`src/rtl/countdown_timer.sv`:
```
// Loadable down-counter with start/expire handshake; next count comes from a borrow-ripple decrementor.
// Optional feature: define COUNTDOWN_AUTO_RELOAD_EN for periodic reload at expiry instead of one-shot.
module countdown_timer #(
  parameter int WIDTH = 4
) (
  input  logic             clk,
  input  logic             rst,
  input  logic             load,
  input  logic [WIDTH-1:0] load_val,
  input  logic             en,
  output logic [WIDTH-1:0] count,
  output logic             busy,
  output logic             done
);

  typedef enum logic {
    IDLE,
    RUN
  } state_t;

  state_t           state;
  state_t           state_next;
  logic [WIDTH-1:0] count_next;
  logic [WIDTH-1:0] count_dec;
  logic [WIDTH-1:0] all_zero;
  logic             busy_next;
  logic             done_next;
  logic             expire;

`ifdef COUNTDOWN_AUTO_RELOAD_EN
  logic [WIDTH-1:0] reload;
  logic [WIDTH-1:0] reload_next;
`endif

  // Borrow ripple: bit i toggles when every lower bit is zero, so bit 0 always toggles.
  always_comb begin
    all_zero    = '0;
    all_zero[0] = 1'b1;
    for (int i = 1; i < WIDTH; i++) begin
      all_zero[i] = all_zero[i-1] & ~count[i-1];
    end
    count_dec = count ^ all_zero;
  end

  assign expire = (state == RUN) && en && (count == WIDTH'(1));

  always_ff @(posedge clk) begin
    if (rst) begin
      state <= IDLE;
      count <= '0;
      busy  <= 1'b0;
      done  <= 1'b0;
`ifdef COUNTDOWN_AUTO_RELOAD_EN
      reload <= '0;
`endif
    end else begin
      state <= state_next;
      count <= count_next;
      busy  <= busy_next;
      done  <= done_next;
`ifdef COUNTDOWN_AUTO_RELOAD_EN
      reload <= reload_next;
`endif
    end
  end

  always_comb begin
    state_next = state;
    count_next = count;
`ifdef COUNTDOWN_AUTO_RELOAD_EN
    reload_next = reload;
`endif
    if (load) begin
      count_next = load_val;
`ifdef COUNTDOWN_AUTO_RELOAD_EN
      reload_next = load_val;
`endif
      state_next = (load_val != '0) ? RUN : IDLE;
    end else if ((state == RUN) && en) begin
      if (expire) begin
`ifdef COUNTDOWN_AUTO_RELOAD_EN
        // A load always precedes RUN, so reload is never zero here.
        count_next = reload;
        state_next = RUN;
`else
        count_next = count_dec;
        state_next = IDLE;
`endif
      end else begin
        count_next = count_dec;
      end
    end
  end

  // A load of zero expires immediately; a load otherwise cancels any pending expiry.
  always_comb begin
    busy_next = (state_next == RUN);
    done_next = load ? (load_val == '0) : expire;
  end

endmodule
```
`config.mk`:
```
export PLATFORM = ihp-sg13g2
export DESIGN_NAME = countdown_timer
export DESIGN_NICKNAME = d
export VERILOG_FILES = /design/src/rtl/countdown_timer.sv
export SDC_FILE = /design/constraint.sdc
export NUM_CORES = 1
export LEC_CHECK = 0
export BUFFER_PORTS_ARGS = -buffer_cell sg13g2_buf_4
export CORE_AREA = 20 20 83 86
export DETAILED_ROUTE_END_ITERATION = 7
export DIE_AREA = 0 0 103 106
export HOLD_SLACK_MARGIN = 0.02
export SLEW_MARGIN = 20
export SYNTH_ARGS = -nofsm -noshare
export SYNTH_HDL_FRONTEND = slang
export SYNTH_SLANG_ARGS = --single-unit
```
`constraint.sdc`:
```
create_clock -name clk -period 1.1 [get_ports clk]
set_clock_uncertainty 0.15 [all_clocks]
set_input_delay 0.11 -clock clk [delete_from_list [all_inputs] [get_ports clk]]
set_output_delay 0.11 -clock clk [all_outputs]
set_load 0.005 [all_outputs]
```
### Word-level counts from Yosys, hierarchy flattened

Cells that the tools add are included.

* bitwise gates (word level): 6
* mux-type cells: 7
* eq/ne operators: 1
* reductions and logical operators: 7

Operators with widths (number)
* $mux W4: 2
* $mux W1: 5
* $eq A4 B1 Y1 const B: 1
* $logic_not A4 Y1: 1
* $reduce_bool A2 Y1: 2
* $reduce_bool A4 Y1: 1
* $xor A4 B4 Y4: 1
* $not A1 Y1: 3
* $and A1 B1 Y1: 2
* $logic_and A1 B1 Y1: 2
* $reduce_and A2 Y1: 1

* register bits after elaboration: 6
* output and inout bits: 6
* logic and storage cells: 24
* bits of input ports: 8

### Longest topological paths before layout

Gate-level depths: netlist (run 1).

* word-level depth: 6
* gate-level depth with buffers: 4
* depth with buffers taken out: 4

### Least setup slack after synthesis (run 1)

OpenSTA, ideal clock, no wires.

* path kind: register -> register
* start point: register count[0]
* end point: register count[3]
* clock period less this slack: 912 ps
* arrival: 635 ps
* required time: 823 ps
* cell stages (with the launch flop): 5
* setup slack: 188 ps
* library setup time: 127 ps
* cell sequence: dfrbpq_1 > nand3b_1 > nor3_2 > xnor2_1 > a21oi_1

* cells in the longest elaborated chain, start to end: 6

Ends and longest elaborated chain
* start: declaration: line 11 `output logic [WIDTH-1:0] count,`
* start signal: assignment: line 58 `count <= count_next;`
* $not A1 Y1: line 40 `all_zero[i] = all_zero[i-1] & ~count[i-1];`
* $and A1 B1 Y1 (2 in series): line 40
* $xor A4 B4 Y4: line 42 `count_dec = count ^ all_zero;`
* $mux W4: line 79 `end else if ((state == RUN) && en) begin`
* $mux W4: line 73 `if (load) begin`

No other way between the ends. The select of a mux whose other input is x is not followed.
A chain may end at the register's enable or synchronous reset.

### Worst setup path after layout (run 1)

* start point: input load_val[1]
* end point: register done

* cells in the longest elaborated chain, start to end: 2

Ends and longest elaborated chain
* start: declaration: line 9 `input logic [WIDTH-1:0] load_val,`
* $logic_not A4 Y1: line 98 `done_next = load ? (load_val == '0) : expire;`
* $mux W1: line 98
* end signal: assignment: line 60 `done <= done_next;`
* end: declaration: line 13 `output logic done`

No other way between the ends.

==> reports/summary.txt, run 1 <==
Ys flop type -> dfrbpq_1
TNS Setup -> 0 ns
Fin. max-slew vios -> 0
Placed insts -> 54
Yosys warnings -> 1
Antenna diode count -> 0
Gpl congestion -> 0.512
CP max stage delay -> 0.36 ns
Synthesized area -> 579 sq um
Synthesized flop and latch total -> 6
CORE AREA -> 3770 sq um
Worst-margin pin slew -> 0.204 ns
Setup ws final -> 0.0827 ns
Outcome -> completed
CP startpoint -> load_val[1]
Synthesized area per cell -> 16.1 sq um
Dominant cells by area after synthesis -> dfrbpq_1, a21oi_1, xnor2_1
WL/cell -> 20.4 um
DRC Markers -> 0
1st-iter DRT viols -> 19
DRT Wirelength -> 1240 um
CTS sink cnt -> 6
CP Class -> in -> reg
Ratio of cells with drive above 1 in the final layout -> 0.311
Netlist cell types -> 15
Fmax achieved -> 983 MHz
# Max-Cap Violations -> 0
Metal4 routed WL -> 0 um
H-tree Lvls -> 1
Cell count after synthesis -> 36
Reg2reg start -> count[0]
Die Span Y -> 106 um
Rel. slew slack -> 0.919
First-pass GRT wire length -> 2110 um
Fill cells -> 275
Setup Fix Bufs, Post-CTS -> 0
Initial antenna violation count -> 0
# IOs -> 14
Clock transition at the registers of the reported paths -> 0.04 ns
Cell family with most CP delay -> buffers and inverters
CTS tree -> built
DP Worst Slack -> 0.114 ns
First-pass DRT Iterations -> 3
Buffers & Inverters on Critical Path -> 2
RSZ-0062 raised after global routing -> false
Final Instance Count excl. Fillers -> 61
Wl on Metal2 -> 577 um
Final number of setup-violating endpoints -> 0
DPL Wire Length -> 1060 um
Final #Nets -> 71
GRT Util Overall -> 0.0189
Area delta synth->final -> 57.1%
Commonest cells post-synth -> a21oi_1, dfrbpq_1, nand2_1, o21ai_1
PwrDens -> 547 nW/um^2
Worst vdd rail ir drop -> 1.55 mV
Vias per cell -> 5.07
Pin count of the biggest net entering global routing -> 9
Die width -> 103 um
Req. time, crit path -> 0.97 ns
Starting Density -> 0.153
Reg2Reg Depth -> 4
Sequential area share after synthesis -> 0.508
DR vias -> 309
Static leakage -> 0.183 uW
Max FO, Critical Path -> 2
Post-synth top area cell -> dfrbpq_1
Antenna-violating nets left -> 0
Setup crit end kind -> register
Critical Path Slowest Stage Cell -> dlygate4sd3_1
Worst reg2reg path endpoint -> count[3]
Final design utilization -> 0.241
Tap cell count -> 0
Buffers added on ports -> 13
Clock root cell -> buf_2
Setup crit start kind -> input pin
Hold worst-path end -> count[2]
Hold Startpoint -> load_val[2]
Max-fanout violation count -> 0
Tmin final -> 1.02 ns
Worst hold stages -> 3
Routed Metal3 length -> 665 um
CTS Buffer Depth -> 2
Die ar. -> 10900 sq um
Reg2Reg Setup Slack -> 0.11 ns
Final worst path period share -> 0.925
Worst Hold Slack -> 0.0414 ns
Crit-path cells -> dlygate4sd3_1, buf_4, nor4_2, nand2b_1, nand2_1, nor2_1
CTS buffer count -> 3
Yosys top cell area share -> 0.508
Final hold violation count -> 0
Vias in the first global route -> 359
Skew-Pair Late Insertion Delay -> 0.14 ns
Row count -> 16
Hold WC Path Type -> in -> reg
Critical Path AT -> 0.89 ns
Global route overflow -> 0
## registers in the layout, summed over array words and instances, names as in the netlist
| name | count |
|---|---|
| done | 1 |
| count | 4 |
| state | 1 |
## layout by cell type (no fill, tap or decap)
master / count
nor2b_1: 1
dlygate4sd3_1: 4
inv_1: 2
buf_4: 13
nand3b_1: 1
and2_1: 1
nor2_1: 1
buf_2: 3
tiehi: 6
a21oi_1: 6
nand2_1: 4
o21ai_1: 4
nor4_2: 1
a21o_1: 1
xnor2_1: 3
nand2b_1: 1
nor4_1: 1
dfrbpq_1: 6
inv_2: 1
nor3_2: 1
## per-stage QoR
step / power, uW / instance area [sq um]
after floorplan: 349 / 615
after global placement: 389 / 804
after detailed placement: 390 / 804
after CTS: 499 / 896
after global routing: 526 / 909
final: 497 / 909
## report_power, final
group	internal [uW]	switching [uW]
combinational	46.3	28.9
sequential	311	9.82
clock	53.5	46.9
## final cells by class
cell class / instances / area (sq um) / area share
clock buffers: 3 / 27.2 / 0.0299
inverters: 3 / 18.1 / 0.0200
multi-input cells: 26 / 272 / 0.299
flip-flops and latches: 6 / 294 / 0.323
tie cells: 6 / 43.5 / 0.0479
repair buffers: 17 / 254 / 0.279
## tightest hold or removal path: stages
cell and delay, ns:
buf_4 0.06, o21ai_1 0.10, a21oi_1 0.03
## what timing repair did
item,4_1_cts,5_1_grt
setup endpoints to repair,0,2
endpoints found under the hold margin,4,0
resized for setup,0,2
hold buffers,4,0
## kinds of logic after synthesis
family	share of synthesized area
and+or+nand+nor	0.197
AOI/OAI and AO/OA	0.179
DFF	0.508
xor gates and xnor gates	0.0752
buffers and inverters	0.0282
other	0.0125
## worst max path at each step
| stage | end | slack (ns) | depth (start not counted) |
|---|---|---|---|
| floorplan | count[3] | 0.19 | 4 |
| global placement | count[3] | 0.16 | 4 |
| detailed placement | count[3] | 0.11 | 4 |
| CTS | state | 0.03 | 6 |
| global route | done | 0.02 | 6 |
| finish | done | 0.08 | 6 |
## metal layers
layer | vias up | part of all wire | GRT usage
Metal4 | 0 | 0 | 0
Metal5 | - | 0 | 0
Metal2 | 138 | 0.46 | 0.0400
Metal3 | 0 | 0.53 | 0.0359
Metal1 | 171 | - | -
Note: power is estimated with default switching activity, not from simulation.
==> run 2: changes to the inputs <==
--- a/config.mk
+++ b/config.mk
@@ -10,6 +10,7 @@
 export DETAILED_ROUTE_END_ITERATION = 7
 export DIE_AREA = 0 0 103 106
 export HOLD_SLACK_MARGIN = 0.02
+export RECOVER_POWER = 100
 export SLEW_MARGIN = 20
 export SYNTH_ARGS = -nofsm -noshare
 export SYNTH_HDL_FRONTEND = slang
==> reports/summary.txt, run 2 (synthesis gave the netlist of run 1 again) <==
Placed cell area -> 804 sq um (unchanged)
Wl on Metal2 -> 561 um (-2.8%)
CP max stage delay -> 0.35 ns (about the same)
Final hold violation count -> 0 (unchanged)
PwrDens -> 544 nW/um^2 (-0.37%)
Max reg flops -> 4 (unchanged)
Vias per cell -> 5.15 (+1.6%)
DR vias -> 314 (+1.6%)
CTS Buffer Depth -> 2 (unchanged)
Buffers added on ports -> 13 (unchanged)
DPL Wire Length -> 1060 um (unchanged)
Setup crit end kind -> register
Max FO, Critical Path -> 8 (+6)
Final design utilization -> 0.239 (-0.00192)
WP depth -> 6 (unchanged)
CTS sink cnt -> 6 (unchanged)
RSZ-0062 raised after global routing -> false
Comb power frac -> 0.145 (-0.007)
Die ar. -> 10900 sq um (unchanged)
Antenna-violating nets left -> 0 (unchanged)
# IOs -> 14 (unchanged)
Pin count of the biggest net entering global routing -> 9 (unchanged)
Antenna diode count -> 0 (unchanged)
Clock transition at the registers of the reported paths -> 0.04 ns (about the same)
Metal4 routed WL -> 11 um (+11 um)
DRC Markers -> 0 (unchanged)
Critical Path AT -> 0.90 ns (about the same)
WL/cell -> 20.0 um (-1.6%)
Setup Fix Bufs, Post-CTS -> 0 (unchanged)
Clock Power Share -> 0.203 (about the same)
Fill cells -> 276 (+0.36%)
GRT Util Overall -> 0.0189 (unchanged)
Fin. max-slew vios -> 0 (unchanged)
Row count -> 16 (unchanged)
Area delta synth->final -> 55.8%
Die Span Y -> 106 um (unchanged)
Die width -> 103 um (unchanged)
Final #Nets -> 71 (unchanged)
Starting Density -> 0.153 (unchanged)
Finished Cell Area -> 902 sq um (-0.80%)
# Max-Cap Violations -> 0 (unchanged)
Vias in the first global route -> 359 (unchanged)
First-pass DRT Iterations -> 4 (+1)
Cell family with most CP delay -> buffers and inverters
H-tree Lvls -> 1 (unchanged)
Buffers & Inverters on Critical Path -> 3 (+1)
Max-fanout violation count -> 0 (unchanged)
Tap cell count -> 0 (unchanged)
Clock root cell -> buf_2
DRT Wirelength -> 1220 um (-1.6%)
Global route overflow -> 0 (unchanged)
Static leakage -> 0.182 uW (-0.46%)
Final worst path period share -> 0.931 (+0.00629)
FF+latch area -> 294 sq um (unchanged)
Req. time, crit path -> 0.97 ns (about the same)
CORE AREA -> 3770 sq um (unchanged)
Worst vdd rail ir drop -> 1.48 mV (-4.7%)
Sw Share -> 0.170 (-0.00251)
Worst-margin pin slew -> 0.196 ns (-0.00769 ns)
Skew-Pair Late Insertion Delay -> 0.14 ns (about the same)
First-pass GRT wire length -> 2110 um (unchanged)
Initial antenna violation count -> 0 (unchanged)
Seq pwr share -> 0.651 (+0.005)
Reg2Reg Depth -> 4 (unchanged)
Regs by FF count -> count (4), done (1), state (1)
Crit-path cells -> dlygate4sd3_1, buf_1, inv_2, nand2_1, a21o_1, a21oi_1
CTS tree -> built
Multi-input gate area -> 272 sq um (unchanged)
Tmin final -> 1.02 ns (+0.00692 ns)
Ratio of cells with drive above 1 in the final layout -> 0.197 (-0.115)
Worst hold stages -> 3 (unchanged)
Hold WC Path Type -> in -> reg
Routed Metal3 length -> 650 um (-2.3%)
Worst Hold Slack -> 0.0422 ns (+0.000836 ns)
Sw power -> 83.4 uW (-2.6%)
Largest reg by FF count -> count
CTS buffer count -> 3 (unchanged)
CP Class -> in -> reg
Gpl congestion -> 0.512 (unchanged)
Critical Path Slowest Stage Cell -> dlygate4sd3_1
Fmax achieved -> 976 MHz (-0.68%)
Setup crit start kind -> input pin
1st-iter DRT viols -> 17 (-2)
Outcome -> completed
Final number of setup-violating endpoints -> 0 (unchanged)
Tot Pwr -> 491 uW (-1.2%)
Rel. slew slack -> 0.922 (+0.00307)
Int Pwr -> 407 uW (-0.86%)
Most frequent cells in the layout -> a21oi_1, dfrbpq_1, tiehi, buf_4, dlygate4sd2_1
TNS Setup -> 0 ns (unchanged)
## run 2: cell count changes in the layout (fill, tap and decap cells not counted), sizes merged
cell | before | now
buf | 16 | 10
dlygate4sd2 | 0 | 6
## run 2: layout make-up
cell class | instances | share of cell area
clock buffer | 3 | 0.0302
tie | 6 | 0.0483
timing repair buffer | 17 | 0.274
inverter | 3 | 0.0201
multi-input combinational | 26 | 0.302
sequential | 6 | 0.326
## run 2: worst reg2reg max path, delay by kind of cell (launching register included)
family          cells  stage delay [ns]
flops               1             0.20
xor+xnor            1             0.11
simple gates        2             0.32
compound gates      1             0.07
## run 2: metal layers
layer / share of wire / global-route usage / vias to the layer above
Metal2: 0.46 / 0.0400 / 141
Metal5: 0 / 0 / -
Metal3: 0.53 / 0.0359 / 2
Metal1: - / - / 171
Metal4: 0.0090 / 0 / 0
## run 2: through the flow
stage	setup WS, ns	cells
CTS	0.0302	61
global route	0.0172	61
detailed placement	0.114	54
floorplan	0.188	41
finish	0.0758	61
global placement	0.161	54
## run 2: worst paths after layout
| kind | startpoint | to | slack [ns] |
|---|---|---|---|
| min reg2reg | count[3] | count[3] | 0.22 |
| max reg2reg | count[0] | count[3] | 0.12 |
| max | load | state | 0.08 |
| min | load_val[2] | count[2] | 0.04 |
## run 2: repair_timing
item	CTS	global route
endpoints found under the setup margin	0	2
hold buffers	4	0
gates resized for setup	0	2
hold endpoints to repair	4	0
## run 2: power by group through the flow
stage	Combinational [uW]	Clock (uW)	Sequential, uW
2_1_floorplan	26.4	0	322
3_3_place_gp	65.8	0	323
3_5_place_dp	65.6	0	324
4_1_cts	74.7	104	321
5_1_grt	79.8	120	321
6_report	71.4	99.9	320
==> run 3: changes to the inputs <==
==> constraint.sdc (replaced) <==
create_clock -name clk -period 1.1 [get_ports clk]
set_clock_uncertainty 0.15 [all_clocks]
set_input_delay 0.11 -clock clk [delete_from_list [all_inputs] [get_ports clk]]
set_output_delay 0.11 -clock clk [all_outputs]
set_load 0.05 [all_outputs]
==> reports/summary.txt, run 3 (synthesis gave the netlist of run 1 again) <==
Vias in the first global route -> 359 (unchanged)
Vias per cell -> 5.15 (unchanged)
DR vias -> 314 (unchanged)
Die ar. -> 10900 sq um (unchanged)
Placed cell area -> 804 sq um (unchanged)
WL/cell -> 20.0 um (-0.25%)
Starting Density -> 0.153 (unchanged)
Worst-margin pin slew -> 0.229 ns (+0.0328 ns)
Tap cell count -> 0 (unchanged)
CP Class -> in -> reg
Global route overflow -> 0 (unchanged)
Req. time, crit path -> 0.97 ns (about the same)
Most common cell after layout, fill and taps aside -> buf_1
Final number of setup-violating endpoints -> 0 (unchanged)
Setup ws final -> 0.0755 ns (-0.000261 ns)
Pin count of the biggest net entering global routing -> 9 (unchanged)
DRC Markers -> 0 (unchanged)
Rel. slew slack -> 0.909 (-0.0131)
H-tree Lvls -> 1 (unchanged)
Max-fanout violation count -> 0 (unchanged)
Static leakage -> 0.184 uW (+1.0%)
Final hold violation count -> 0 (unchanged)
Setup crit start kind -> input pin
Antenna diode count -> 0 (unchanged)
Largest reg by FF count -> count
First-pass DRT Iterations -> 4 (unchanged)
Finished Cell Area -> 858 sq um (-4.8%)
Tmin final -> 1.02 ns (+0.000261 ns)
Placed insts -> 54 (unchanged)
Worst vdd rail ir drop -> 1.48 mV (+0.17%)
First-pass GRT wire length -> 2110 um (unchanged)
Initial antenna violation count -> 0 (unchanged)
Metal4 routed WL -> 11 um (unchanged)
TNS Setup -> 0 ns (unchanged)
Hold WC Path Type -> in -> reg
GRT Util Overall -> 0.0189 (unchanged)
Area delta synth->final -> 48.3%
Routed Metal3 length -> 659 um (+1.4%)
Max FO, Critical Path -> 8 (unchanged)
Tot Pwr -> 509 uW (+3.6%)
Final #Nets -> 71 (unchanged)
Ratio of cells with drive above 1 in the final layout -> 0.197 (unchanged)
# IOs -> 14 (unchanged)
CTS sink cnt -> 6 (unchanged)
Most frequent cells in the layout -> buf_1, a21oi_1, dfrbpq_1, tiehi, buf_4
Fmax achieved -> 976 MHz (about the same)
Setup crit end kind -> register
CTS Buffer Depth -> 2 (unchanged)
DP Worst Slack -> 0.114 ns (unchanged)
Clock transition at the registers of the reported paths -> 0.04 ns (about the same)
CTS tree -> built
DRT Wirelength -> 1220 um (-0.25%)
Final worst path period share -> 0.931 (about the same)
Die width -> 103 um (unchanged)
Clock root cell -> buf_2
RSZ-0062 raised after global routing -> false
Critical Path AT -> 0.90 ns (about the same)
DPL Wire Length -> 1060 um (unchanged)
PwrDens -> 593 nW/um^2 (+8.9%)
Final Instance Count excl. Fillers -> 61 (unchanged)
Row count -> 16 (unchanged)
Buffers added on ports -> 13 (unchanged)
CTS buffer count -> 3 (unchanged)
Gpl congestion -> 0.512 (unchanged)
Setup Fix Bufs, Post-CTS -> 0 (unchanged)
Antenna-violating nets left -> 0 (unchanged)
Outcome -> completed
Fin. max-slew vios -> 0 (unchanged)
Die Span Y -> 106 um (unchanged)
1st-iter DRT viols -> 22 (+5)
# Max-Cap Violations -> 0 (unchanged)
CORE AREA -> 3770 sq um (unchanged)
Regs by FF count -> count (4), done (1), state (1)
Skew-Pair Late Insertion Delay -> 0.14 ns (about the same)
Max reg flops -> 4 (unchanged)
Wl on Metal2 -> 549 um (-2.1%)
[run 3: cell count changes in the layout (fill, tap and decap cells not counted)]
cell | previous run | this run
dlygate4sd2_1 | 6 | 0
buf_1 | 1 | 7
[run 3: timing repair]
action,in CTS,in global routing
endpoints found under the setup margin,0,2
gates resized for setup,0,2
endpoints found under the hold margin,4,0
hold buffers,4,0
[run 3: path summary, 6_finish.rpt]
check,end,slack (ns),startpoint,cells after the start
worst max-delay path,state,0.08,load,6
worst min-delay path,count[2],0.04,load_val[2],3
worst max register to register,count[3],0.11,count[0],4
worst min register to register,count[3],0.22,count[3],2
[run 3: metal layers]
metal,track usage,share of wire,up-vias
Metal3,0.0359,0.54,2
Metal4,0,0.0090,0
Metal5,0,0,-
Metal2,0.0400,0.45,141
Metal1,-,-,171
[run 3: cell type report]
class                   instances  area, sq um
multi-input cells              26          272
repair buffers                 17          203
clock buffers                   3         27.2
tie cells                       6         43.5
flip-flops and latches          6          294
fillers                       279         2920
inverters                       3         18.1
[run 3: through the flow]
step	hold slack, ns	util
2_1_floorplan	0.0127	-
3_3_place_gp	0.0961	0.213
3_5_place_dp	0.0935	0.213
4_1_cts	0.0333	0.238
5_1_grt	0.0229	0.227
6_report	0.0422	0.227
[run 3: power breakdown]
group	internal, uW	switching, uW
logic	36.6	52.0
registers	311	8.96
clock network	53.4	46.3
total	401	107
[run 3: critical path: stages]
cell and delay, ns:
dlygate4sd3_1 0.35, buf_1 0.10, inv_2 0.09, nand2_1 0.07
a21o_1 0.11, a21oi_1 0.06
